## src/rtl/motor_ctrl_pkg.sv

```systemverilog
// Shared types and constants for the crash-avoidance drive-train controller.
// State encodings are visible on state_o, so they are fixed here.
package motor_ctrl_pkg;

    localparam int   PWM_W   = 8;
    localparam logic DIR_FWD = 1'b1;
    localparam logic DIR_REV = 1'b0;

    typedef enum logic [2:0] {
        ST_IDLE    = 3'd0,
        ST_DRIVE   = 3'd1,
        ST_BRAKE   = 3'd2,
        ST_REVERSE = 3'd3,
        ST_TURN    = 3'd4
    } state_e;

endpackage

```

## src/rtl/crash_debounce.sv

```systemverilog
// Two-flop synchronizer for the asynchronous crash flag followed by a
// stable-run debouncer; crash_db_o only moves after a full stable run.
module crash_debounce #(
    parameter int DEBOUNCE_CYCLES = 1000,
    parameter int CNT_W           = 25
) (
    input  logic clk,
    input  logic reset,
    input  logic async_i,
    output logic crash_db_o
);

    logic [1:0]       sync_q;
    logic [CNT_W-1:0] cnt_q, cnt_d;
    logic             db_q, db_d;

    always_comb begin
        cnt_d = '0;
        db_d  = db_q;
        if (sync_q[1] != db_q) begin
            if (cnt_q == CNT_W'(DEBOUNCE_CYCLES - 1)) begin
                db_d = sync_q[1];
            end else begin
                cnt_d = cnt_q + CNT_W'(1);
            end
        end
    end

    always_ff @(posedge clk) begin
        if (reset) begin
            sync_q <= '0;
            cnt_q  <= '0;
            db_q   <= 1'b0;
        end else begin
            sync_q <= {sync_q[0], async_i};
            cnt_q  <= cnt_d;
            db_q   <= db_d;
        end
    end

    assign crash_db_o = db_q;

endmodule

```

## src/rtl/crash_avoid_motor_ctrl.sv

```systemverilog
// Avoidance sequencer: brake, reverse, pivot right, then resume driving.
// Outputs are decoded from the next state so dir and PWM move with state_o.
module crash_avoid_motor_ctrl
    import motor_ctrl_pkg::*;
#(
    parameter int               DEBOUNCE_CYCLES = 1000,
    parameter int               BRAKE_CYCLES    = 5000000,
    parameter int               REVERSE_CYCLES  = 20000000,
    parameter int               TURN_CYCLES     = 15000000,
    parameter logic [PWM_W-1:0] REVERSE_DUTY    = 8'd128,
    parameter int               CNT_W           = 25
) (
    input  logic             clk,
    input  logic             reset,
    input  logic             enable,
    input  logic             is_crash,
    input  logic [PWM_W-1:0] speed_duty,
    output logic             pwm_l,
    output logic             pwm_r,
    output logic             dir_l,
    output logic             dir_r,
    output logic             brake,
    output logic [2:0]       state_o,
    output logic [7:0]       crash_count
);

    localparam logic [CNT_W-1:0] BRAKE_LD = CNT_W'(BRAKE_CYCLES - 1);
    localparam logic [CNT_W-1:0] REV_LD   = CNT_W'(REVERSE_CYCLES - 1);
    localparam logic [CNT_W-1:0] TURN_LD  = CNT_W'(TURN_CYCLES - 1);

    logic             crash_db;
    state_e           state_q, state_d;
    logic [CNT_W-1:0] phase_q, phase_d;
    logic [PWM_W-1:0] pwm_cnt_q;
    logic [7:0]       count_q, count_d;
    logic [PWM_W-1:0] duty_d;
    logic             dir_l_d, dir_r_d, brake_d;
    logic             pwm_q, dir_l_q, dir_r_q, brake_q;

    crash_debounce #(
        .DEBOUNCE_CYCLES(DEBOUNCE_CYCLES),
        .CNT_W          (CNT_W)
    ) u_db (
        .clk       (clk),
        .reset     (reset),
        .async_i   (is_crash),
        .crash_db_o(crash_db)
    );

    always_comb begin
        state_d = state_q;
        phase_d = phase_q;
        count_d = count_q;
        if (!enable) begin
            state_d = ST_IDLE;
        end else begin
            case (state_q)
                ST_IDLE: begin
                    if (!crash_db) state_d = ST_DRIVE;
                end
                ST_DRIVE: begin
                    if (crash_db) begin
                        state_d = ST_BRAKE;
                        phase_d = BRAKE_LD;
                        count_d = count_q + {7'd0, count_q != 8'hFF};
                    end
                end
                ST_BRAKE: begin
                    phase_d = phase_q - CNT_W'(1);
                    if (phase_q == '0) begin
                        state_d = ST_REVERSE;
                        phase_d = REV_LD;
                    end
                end
                ST_REVERSE: begin
                    phase_d = phase_q - CNT_W'(1);
                    if (phase_q == '0) begin
                        state_d = ST_TURN;
                        phase_d = TURN_LD;
                    end
                end
                ST_TURN: begin
                    phase_d = phase_q - CNT_W'(1);
                    if (phase_q == '0) begin
                        state_d = crash_db ? ST_BRAKE : ST_DRIVE;
                        phase_d = BRAKE_LD;
                        if (crash_db) begin
                            count_d = count_q + {7'd0, count_q != 8'hFF};
                        end
                    end
                end
                default: state_d = ST_IDLE;
            endcase
        end
    end

    always_comb begin
        duty_d  = '0;
        dir_l_d = DIR_FWD;
        dir_r_d = DIR_FWD;
        brake_d = 1'b0;
        unique case (state_d)
            ST_DRIVE:   duty_d = speed_duty;
            ST_BRAKE:   brake_d = 1'b1;
            ST_REVERSE: begin
                duty_d  = REVERSE_DUTY;
                dir_l_d = DIR_REV;
                dir_r_d = DIR_REV;
            end
            ST_TURN: begin
                duty_d  = REVERSE_DUTY;
                dir_r_d = DIR_REV;
            end
            default: duty_d = '0;
        endcase
    end

    always_ff @(posedge clk) begin
        if (reset) begin
            state_q   <= ST_IDLE;
            phase_q   <= '0;
            pwm_cnt_q <= '0;
            count_q   <= '0;
            pwm_q     <= 1'b0;
            dir_l_q   <= DIR_FWD;
            dir_r_q   <= DIR_FWD;
            brake_q   <= 1'b0;
        end else begin
            state_q   <= state_d;
            phase_q   <= phase_d;
            pwm_cnt_q <= pwm_cnt_q + PWM_W'(1);
            count_q   <= count_d;
            pwm_q     <= pwm_cnt_q < duty_d;
            dir_l_q   <= dir_l_d;
            dir_r_q   <= dir_r_d;
            brake_q   <= brake_d;
        end
    end

    assign pwm_l       = pwm_q;
    assign pwm_r       = pwm_q;
    assign dir_l       = dir_l_q;
    assign dir_r       = dir_r_q;
    assign brake       = brake_q;
    assign state_o     = state_q;
    assign crash_count = count_q;

endmodule
```

## config.mk

```make
export PLATFORM = asap7
export DESIGN_NAME = crash_avoid_motor_ctrl
export DESIGN_NICKNAME = d
export VERILOG_FILES = /design/src/rtl/motor_ctrl_pkg.sv /design/src/rtl/crash_debounce.sv /design/src/rtl/crash_avoid_motor_ctrl.sv
export SDC_FILE = /design/constraint.sdc
export NUM_CORES = 1
export LEC_CHECK = 0
export BUFFER_PORTS_ARGS = -buffer_cell BUFx2_ASAP7_75t_R
export CORE_ASPECT_RATIO = 0.8
export CORE_MARGIN = 0.75
export CORE_UTILIZATION = 46
export CORNER = WC
export DETAILED_ROUTE_END_ITERATION = 10
export PLACE_DENSITY_LB_ADDON = 0.25
export REMOVE_ABC_BUFFERS = 1
export SLEW_MARGIN = 15
export SYNTH_ARGS = -nofsm -noshare
export SYNTH_HDL_FRONTEND = slang
export SYNTH_SLANG_ARGS = --single-unit
```

## constraint.sdc

```tcl
# times in ps, capacitances in fF
create_clock -name clk -period 630 [get_ports clk]
set_input_delay 63 -clock clk [delete_from_list [all_inputs] [get_ports clk]]
set_output_delay 63 -clock clk [all_outputs]
set_load 1 [all_outputs]
```

==> results.json, run 1 <==
{
  "die_area_sq_um": 158.8,
  "ys_types": 30,
  "fillers": 603,
  "gr-total-overflow": 0,
  "endpoint_kind": "flip-flop",
  "die_w_um": 13.90,
  "track_usage_pct": 7.567,
  "p_sw_share_pct": 21.29,
  "hold_start": "reset",
  "cp-start-kind": "flip-flop",
  "crit_chain": "OR5x1, OR5x1, OR4x1, OR3x1, OR4x1, XOR2x2, AND2x2",
  "p_seq_share_pct": 53.8,
  "synth_ff_type": "DFFHQNx1",
  "path_delay_family": "simple AND/OR/NAND/NOR gates",
  "synth-xor-area-share_pct": 5.100,
  "core_sq_um": 120.2,
  "status": "completed",
  "maxSlewViolCount": 0,
  "first_iter_violations": 118,
  "synth-seq-area-share_pct": 39.16,
  "top_usage_layer": "M2",
  "via_count": 3840,
  "grt_pass1_vias": 3585,
  "relSlewSlack_pct": 45.56,
  "start_util_pct": 47.09,
  "grt_use_m4_pct": 2.924,
  "grt_pass1_wl_um": 1586,
  "setup_violations": 0,
  "cts-root-buf": "BUFx4",
  "drive_gt1_share_pct": 33.05,
  "ios": 28,
  "postCtsSetupBuffers": 0,
  "gp_congestion": 0.5341,
  "nNetsFinal": 476,
  "drtPass1Iterations": 4,
  "global_route.usage.m3_pct": 13.91,
  "syn_area_per_cell_sq_um": 0.1292,
  "cp.arrival_ps": 663,
  "cpMaxStageDelayCell": "DFFHQNx1",
  "final_common_cell": "DFFHQNx1",
  "period_minus_slack_ps": 584.8,
  "r2r-start": "u_db.cnt_q[3]",
  "required_ps": 708,
  "worstMarginPinSlew_ps": 174.2,
  "crit_fanout": 5,
  "skew_ps": 6.109,
  "rsz0062_at_grt": "no",
  "p_int_mw": 0.1651,
  "max-cap-violations": 0,
  "fp.dieH_um": 11.42,
  "peakVddDrop_mv": 1.079,
  "place_inst": 524,
  "critPathLaunch": "u_db.cnt_q[3]",
  "layout.area.seq_sq_um": 22.16,
  "grt_max_degree": 23,
  "cts_made_buffers": 9,
  "area_growth_pct": 9.582,
  "clkTransAtPathRegs_ps": 38,
  "htree_levels": 3,
  "power_density_nw_per_um2": 3401,
  "wl_per_cell_um": 1.750,
  "drt_wl_total_um": 947,
  "synth_warnings": 1,
  "synth-compound-area-share_pct": 18.86,
  "pwr-share-comb_pct": 3.7,
  "yosys.area_share.simple_pct": 31.01,
  "async_reset_ff_share_pct": 0,
  "clockPowerShare_pct": 42.5,
  "worst_slack_ps": 45.18,
  "finalSetupTns_ps": 0,
  "synth_cells": 438,
  "viasPerCell": 7.098,
  "dp_hpwl_um": 686.8,
  "clkLatencyLatePin_ps": 93,
  "std_cell_rows": 36,
  "drtAntennaViolNets": 0,
  "synth-seq-cells": 76,
  "synth_adder_area_share_pct": 0.6955,
  "path_buf_inv": 0,
  "drc": 0,
  "diodes": 0,
  "max_freq_mhz": 1710,
  "dp_worst_setup_slack_ps": 44.22,
  "multi_input_area_sq_um": 31.51,
  "finalHoldViolations": 0,
  "io_buffers": 27,
  "final_cell_mix": "DFFHQNx1 (76), AND3x1 (38), NAND2x1 (35), BUFx2 (35), INVx1 (32)",
  "worstSetupPathType": "reg2reg",
  "leakagePower_nw": 899.5,
  "syn-cell-area_sq_um": 56.60,
  "synth_comb_area_leader": "simple AND/OR/NAND/NOR gates",
  "hp-class": "in2reg",
  "m2_usage_pct": 18.47,
  "cpPeakStageDelay_ps": 99,
  "period_share_pct": 92.83,
  "switching_power_mw": 0.04490,
  "stdcell_count": 541,
  "cts_tree": "built",
  "cts_max_path_buffers": 2,
  "cts.sinks": 76
}
-- registers in the layout (all words and copies together), names as in the netlist --
register / flops
pwm_l: 1
u_db.crash_db_o: 1
phase_q: 25
dir_l: 1
brake: 1
u_db.cnt_q: 25
state_o: 3
u_db.sync_q: 2
dir_r: 1
pwm_cnt_q: 8
crash_count: 8
-- timing repair --
item | 4_1_cts | 5_1_grt
endpoints found under the hold margin | 1 | 0
resized for setup | 0 | 0
hold buffers | 1 | 0
-- layout make-up --
type / instances / share of cell area, %
clock buffer: 14 / 3.220
clock inverter: 2 / 0.3526
inverter: 32 / 2.257
multi-input combinational: 309 / 50.80
sequential: 76 / 35.73
tap: 72 / 3.385
timing repair buffer: 36 / 4.255
-- cell usage after synthesis, types with 15 or more instances --
library cell	n	area (sq um)
DFFHQNx1	76	22.16
AND3x1	38	3.324
NAND2x1	35	3.062
INVx1	32	1.400
AND2x2	30	2.624
OR3x1	25	2.187
OA21x2	23	2.347
AND4x1	22	2.245
AO21x1	21	1.837
BUFx2	21	1.531
OR2x2	17	1.487
AOI21x1	15	1.750
-- through the flow --
stage / power, mW / hold slack, ps / util (%) / area (sq um)
3_5_place_dp: 0.1259 / 75.04 / 49.70 / 59.73
4_1_cts: 0.2126 / 8.246 / 51.60 / 62.02
5_1_grt: 0.2169 / 4.081 / 51.60 / 62.02
6_report: 0.2109 / 9.900 / 51.60 / 62.02
3_3_place_gp: 0.1258 / 72.73 / 49.70 / 59.73
2_1_floorplan: 0.1227 / 54.32 / - / 55.07
-- power groups by stage --
stage	Clock, mW	Combinational (mW)	Sequential [mW]
5_1_grt	0.0954	0.00810	0.113
6_report	0.0897	0.00771	0.114
4_1_cts	0.0913	0.00777	0.114
2_1_floorplan	0	0.00461	0.118
3_5_place_dp	0	0.00767	0.118
3_3_place_gp	0	0.00763	0.118
-- metal layers --
layer | vias up | wire [um]
M1 | 1579 | -
M2 | 2068 | 422
M3 | 160 | 430
M4 | 33 | 70
M5 | 0 | 23
M6 | 0 | 0
M7 | - | 0
-- final timing paths --
check                           depth (start not counted)  slack [ps]              to
worst max register to register                          7          45  u_db.cnt_q[24]
worst max-delay path                                    7          45  u_db.cnt_q[24]
worst min-delay path                                    2          10     phase_q[13]
worst min register to register                          1          72  u_db.sync_q[1]
-- kinds of logic (layout without fill, tap and decap cells) --
logic type	count (synthesis)	after routing
xor gates and xnor gates	18	18
DFF	76	76
buffers and inverters	53	84
adders and majority gates	3	3
AOI/OAI and AO/OA	95	95
and+or+nand+nor	193	193
No activity file was read; power rests on OpenSTA's default activity.
==> run 2, diff against run 1 <==
Settings changed: ABC_AREA set to 1, CORE_ASPECT_RATIO 0.8 to not set.
==> run 2 against run 1 <==
  * Core utilization down 0.97 points
  * Die area up 11%
  * Cell area up 11%
  * Sequential power about the same
  * Setup slack better by 62 ps
  * Via count up 9.2%
  * Area after synthesis up 13%
  * Global-route usage up 0.050 points
  * Flip-flop and latch count unchanged
  * Critical path type unchanged
==> results.json, run 2 <==
{
  "multi_input_area_sq_um": 36.97,
  "synth-seq-cells": 76,
  "cts_made_buffers": 9,
  "syn-cell-area_sq_um": 63.76,
  "worstSetupPathType": "reg2reg",
  "skew_ps": 6.779,
  "cts_tree": "built",
  "postCtsSetupBuffers": 0,
  "grt_pass1_vias": 4047,
  "wl_per_cell_um": 1.602,
  "leakagePower_nw": 853.2,
  "endpoint_kind": "flip-flop",
  "yosys-top-cells-count": "DFFHQNx1 (76), NOR2x1 (70), INVx1 (69), NAND2x1 (42), AND3x1 (34)",
  "cts-root-buf": "BUFx4",
  "cts.sinks": 76,
  "rsz0062_at_grt": "no",
  "gp_congestion": 0.5575,
  "cp.arrival_ps": 597,
  "viasPerCell": 6.552,
  "drc": 0,
  "track_usage_pct": 7.618,
  "dp_worst_setup_slack_ps": 104.7,
  "period_minus_slack_ps": 522.7,
  "area_growth_pct": 8.027,
  "io_buffers": 27,
  "start_util_pct": 46.87,
  "grt_max_degree": 27,
  "diodes": 0,
  "clkTransAtPathRegs_ps": 38,
  "cts_hold_buf": 1,
  "relSlewSlack_pct": 25.67,
  "final_cell_mix": "DFFHQNx1 (76), NOR2x1 (70), INVx1 (69)",
  "cp-start-kind": "flip-flop",
  "drtPass1Iterations": 3,
  "hp-class": "in2reg",
  "top_regs": "phase_q: 25 flops, u_db.cnt_q: 25 flops",
  "drtAntennaViolNets": 0,
  "final_common_cell": "DFFHQNx1",
  "layout.area.seq_sq_um": 22.16,
  "worstMarginPinSlew_ps": 237.9,
  "synth_cells": 522,
  "via_count": 4193,
  "htree_levels": 3,
  "die_area_sq_um": 176.2,
  "worst_slack_ps": 107.3,
  "cts_max_path_buffers": 2,
  "finalHoldViolations": 0,
  "required_ps": 704,
  "period_share_pct": 82.96,
  "drive_gt1_share_pct": 24.73,
  "postCtsResizedCells": 0,
  "ys_types": 30,
  "synth.most_common_cell": "DFFHQNx1",
  "maxSlewViolCount": 0,
  "synth_top_cell_by_area": "DFFHQNx1",
  "finalSetupTns_ps": 0,
  "max-cap-violations": 0,
  "fillers": 695,
  "synth_area_leaders": "DFFHQNx1 (35%), NOR2x1 (9.6%), NAND2x1 (5.8%)",
  "nNetsFinal": 561,
  "max_freq_mhz": 1913,
  "gr-total-overflow": 0,
  "setup_violations": 0,
  "synth_ff_type": "DFFHQNx1",
  "clkLatencyLatePin_ps": 95,
  "synth_top_area_share_pct": 34.76,
  "grt_pass1_wl_um": 1757,
  "dp_hpwl_um": 760,
  "fp.dieH_um": 13.27,
  "fin_util_pct": 50.63,
  "status": "completed",
  "async_reset_ff_share_pct": 0,
  "std_cell_rows": 43,
  "crit_fanout": 9,
  "peakVddDrop_mv": 0.9806,
  "power_density_nw_per_um2": 3272,
  "drt_wl_total_um": 1025,
  "syn_area_per_cell_sq_um": 0.1221,
  "synth_warnings": 1,
  "synth-seq-area-share_pct": 34.76,
  "die_w_um": 13.27,
  "first_iter_violations": 94,
  "core_sq_um": 136.0,
  "ios": 28
}
run 2: cell type report:
type / count / area share [%]
Clock buffer: 11 / 1.609
Clock inverter: 5 / 0.6351
Inverter: 73 / 4.763
Multi-Input combinational cell: 356 / 53.68
Sequential cell: 76 / 32.18
Tap cell: 86 / 3.641
Timing Repair Buffer: 33 / 3.493
run 2: critical path, stage by stage (launching register included):
cell,delay (ps)
DFFHQNx1,105
NAND2x2,29
NOR2x2,36
NAND2x2,30
NOR2x2,41
NAND3x1,23
AOI21x1,89
NOR2x2,54
OAI21x1,45
NOR2x1,29
AOI21x1,20
run 2: metrics by stage:
step           hold slack (ps)  instance area [sq um]  power [mW]  cells
2_1_floorplan            54.32                  62.42      0.1552    505
3_3_place_gp             72.91                  67.18      0.1615    622
3_5_place_dp             72.46                  67.18      0.1618    622
4_1_cts                  2.470                  68.80      0.2270    639
5_1_grt                  13.85                  68.88      0.2326    640
6_report                 23.07                  68.88      0.2254    640
run 2: kinds of logic after synthesis:
family,after synthesis,share of synthesized area (%)
flip-flops,76,34.76
AND/OR/NAND/NOR,227,33.91
AO/OA/AOI/OAI,119,21.56
buffers and inverters,90,7.249
XOR/XNOR,10,2.515
run 2: routing by layer:
metal | vias up | wire length, um | track usage (%)
M5 | 0 | 25 | 2.335
M6 | 0 | 0 | 0
M1 | 1758 | - | -
M4 | 35 | 47 | 2.317
M2 | 2271 | 423 | 16.40
M7 | - | 0 | 0
M3 | 129 | 529 | 15.93
run 2: worst paths after layout:
check            startpoint              to  slack, ps  cells after the start
max reg2reg      phase_q[1]           pwm_l        107                     10
max              phase_q[1]           pwm_l        107                     10
min                is_crash  u_db.sync_q[0]         23                      3
min reg2reg  u_db.sync_q[0]  u_db.sync_q[1]         70                      1
run 2: power breakdown:
group          switching, mW  internal, mW  leakage (nW)  total (mW)
logic                 0.0249        0.0150           632      0.0405
clock network         0.0411        0.0269          24.8      0.0680
registers            0.00227         0.114           196       0.117
==> run 3, diff against run 2 <==
Clock period 630 ps to 460 ps, I/O delays scaled along.
==> run 3 against run 2 <==
  * Critical path depth unchanged
  * First-iteration DRC count decreased by 47%
  * Non-clock buffer count increased by 51
  * Global-route usage increased by 0.22 points
  * Core utilization increased by 3.4 points
  * Critical path type unchanged
  * Die area unchanged
  * Wire length increased by 4.3%
  * Flip-flop and latch count unchanged
  * Combinational power increased by 63%
==> results.json, run 3 (same netlist as run 2, synthesis figures left out) <==
{
  "period_minus_slack_ps": 453.2,
  "rr_worst_depth": 10,
  "rsz0062_at_grt": "yes",
  "power_density_nw_per_um2": 4662,
  "ios": 28,
  "hold_start": "speed_duty[7]",
  "std_cell_rows": 43,
  "maxSlewViolCount": 0,
  "grt_pass1_vias": 4257,
  "cts-root-buf": "BUFx4",
  "status": "completed",
  "m2_length_um": 448,
  "worst_slack_ps": 6.847,
  "wl_per_cell_um": 1.547,
  "stdcell_count": 691,
  "drive_gt1_share_pct": 31.57,
  "clkLatencyLatePin_ps": 93,
  "cts.sinks": 76,
  "io_buffers": 27,
  "grt_max_degree": 27,
  "worstSetupPathType": "reg2reg",
  "fp.dieH_um": 13.27,
  "hp-class": "in2reg",
  "leakagePower_nw": 953.2,
  "period_share_pct": 98.51,
  "r2r-start": "phase_q[9]",
  "required_ps": 532,
  "max_freq_mhz": 2207,
  "diodes": 0,
  "drc": 0,
  "final_cell_mix": "BUFx2 (80), DFFHQNx1 (76), INVx1 (69), NOR2x1 (69), NAND2x1 (42)",
  "start_util_pct": 46.87,
  "area_growth_pct": 15.23,
  "whs_path_depth": 4,
  "hold_end": "pwm_l",
  "gp_congestion": 0.5419,
  "die_area_sq_um": 176.2,
  "cts_made_buffers": 9,
  "cts_tree": "built",
  "drt_wl_total_um": 1069,
  "place_inst": 656,
  "relSlewSlack_pct": 49.94,
  "crit_fanout": 6,
  "setup_violations": 0,
  "max-cap-violations": 0,
  "cts_max_path_buffers": 2,
  "die_w_um": 13.27,
  "r2r-end": "pwm_l",
  "first_iter_violations": 50,
  "drtAntennaViolNets": 0,
  "top_regs": "phase_q: 25 flops, u_db.cnt_q: 25 flops",
  "htree_levels": 3,
  "cp-start-kind": "flip-flop",
  "via_count": 4418,
  "final_common_cell": "BUFx2",
  "core_sq_um": 136.0,
  "gr-total-overflow": 0,
  "drtPass1Iterations": 2,
  "cp.arrival_ps": 525,
  "wl_m3_um": 543,
  "wl_m4_um": 46,
  "r2r_setup_slack_ps": 7,
  "dp_worst_setup_slack_ps": 1.242,
  "track_usage_pct": 7.834,
  "finalHoldViolations": 0,
  "endpoint_kind": "flip-flop",
  "skew_ps": 6.760,
  "viasPerCell": 6.394,
  "grt_pass1_wl_um": 1813,
  "clkTransAtPathRegs_ps": 36,
  "peakVddDrop_mv": 1.723,
  "fin_util_pct": 54.00,
  "nNetsFinal": 612,
  "dp_hpwl_um": 805.9,
  "worstMarginPinSlew_ps": 160.2
}
-- run 3: cell count changes in the layout (fill, tap and decap cells not counted), sizes merged --
| cell | change |
|---|---|
| BUF | +55 |
| INV | -4 |
-- run 3: what timing repair did --
| item | CTS | global route |
|---|---|---|
| hold buffers | 2 | 1 |
| resized for setup | 0 | 7 |
| pin swaps | 3 | 13 |
| setup buffers | 5 | 11 |
| hold endpoints to repair | 2 | 1 |
| endpoints found under the setup margin | 1 | 10 |
-- run 3: metal layers --
metal	GRT usage (%)	vias to the layer above	share of wire, %
M7	0	-	0
M6	0	0	0
M5	3.067	0	3.0
M4	1.800	41	4.3
M3	16.14	121	51
M2	17.09	2396	42
M1	-	1860	-
-- run 3: cell type report --
class | instances | area, sq um
fillers | 719 | 62.58
multi-input cells | 356 | 37.12
flip-flops and latches | 76 | 22.16
repair buffers | 84 | 6.313
inverters | 73 | 3.281
well taps | 86 | 2.508
clock buffers | 15 | 1.983
clock inverters | 1 | 0.1021
-- run 3: how the worst max path moves through the flow --
stage | endpoint | from | cells after the start | slack [ps]
4_1_cts | pwm_l | phase_q[5] | 11 | 0.5
6_report | pwm_l | phase_q[9] | 10 | 7
5_1_grt | pwm_l | phase_q[9] | 10 | -9
2_1_floorplan | phase_q[11] | state_o[0] | 9 | -163
3_5_place_dp | pwm_l | phase_q[0] | 11 | 1
3_3_place_gp | phase_q[20] | state_o[2] | 9 | 7
-- run 3: power breakdown --
part	total [mW]	internal, mW	switching, mW
Combinational	0.0662	0.0276	0.0378
Clock	0.117	0.0648	0.0525
Sequential	0.159	0.157	0.00212
Total	0.343	0.249	0.0924
-- run 3: worst max-delay path: stages, from the launching register on --
cell and delay, ps:
DFFHQNx1 95, NAND2x1 47, NOR2x1 44, NAND2x1 31, NOR2x1 29, NAND2x2 38
AND2x2 43, OAI21x1 24, OAI21x1 29, NOR2x1 29, AOI21x1 21
-- run 3: metrics by stage --
| stage | cell area [sq um] | hold WS [ps] | power [mW] | setup TNS, ps |
|---|---|---|---|---|
| 6_report | 73.47 | 16.99 | 0.3425 | 0 |
| 2_1_floorplan | 62.42 | 37.32 | 0.2123 | -2724 |
| 4_1_cts | 72.39 | 2.793 | 0.3403 | 0 |
| 5_1_grt | 73.47 | 10.33 | 0.3532 | -26.29 |
| 3_3_place_gp | 69.79 | 76.71 | 0.2255 | 0 |
| 3_5_place_dp | 69.79 | 75.41 | 0.2257 | 0 |
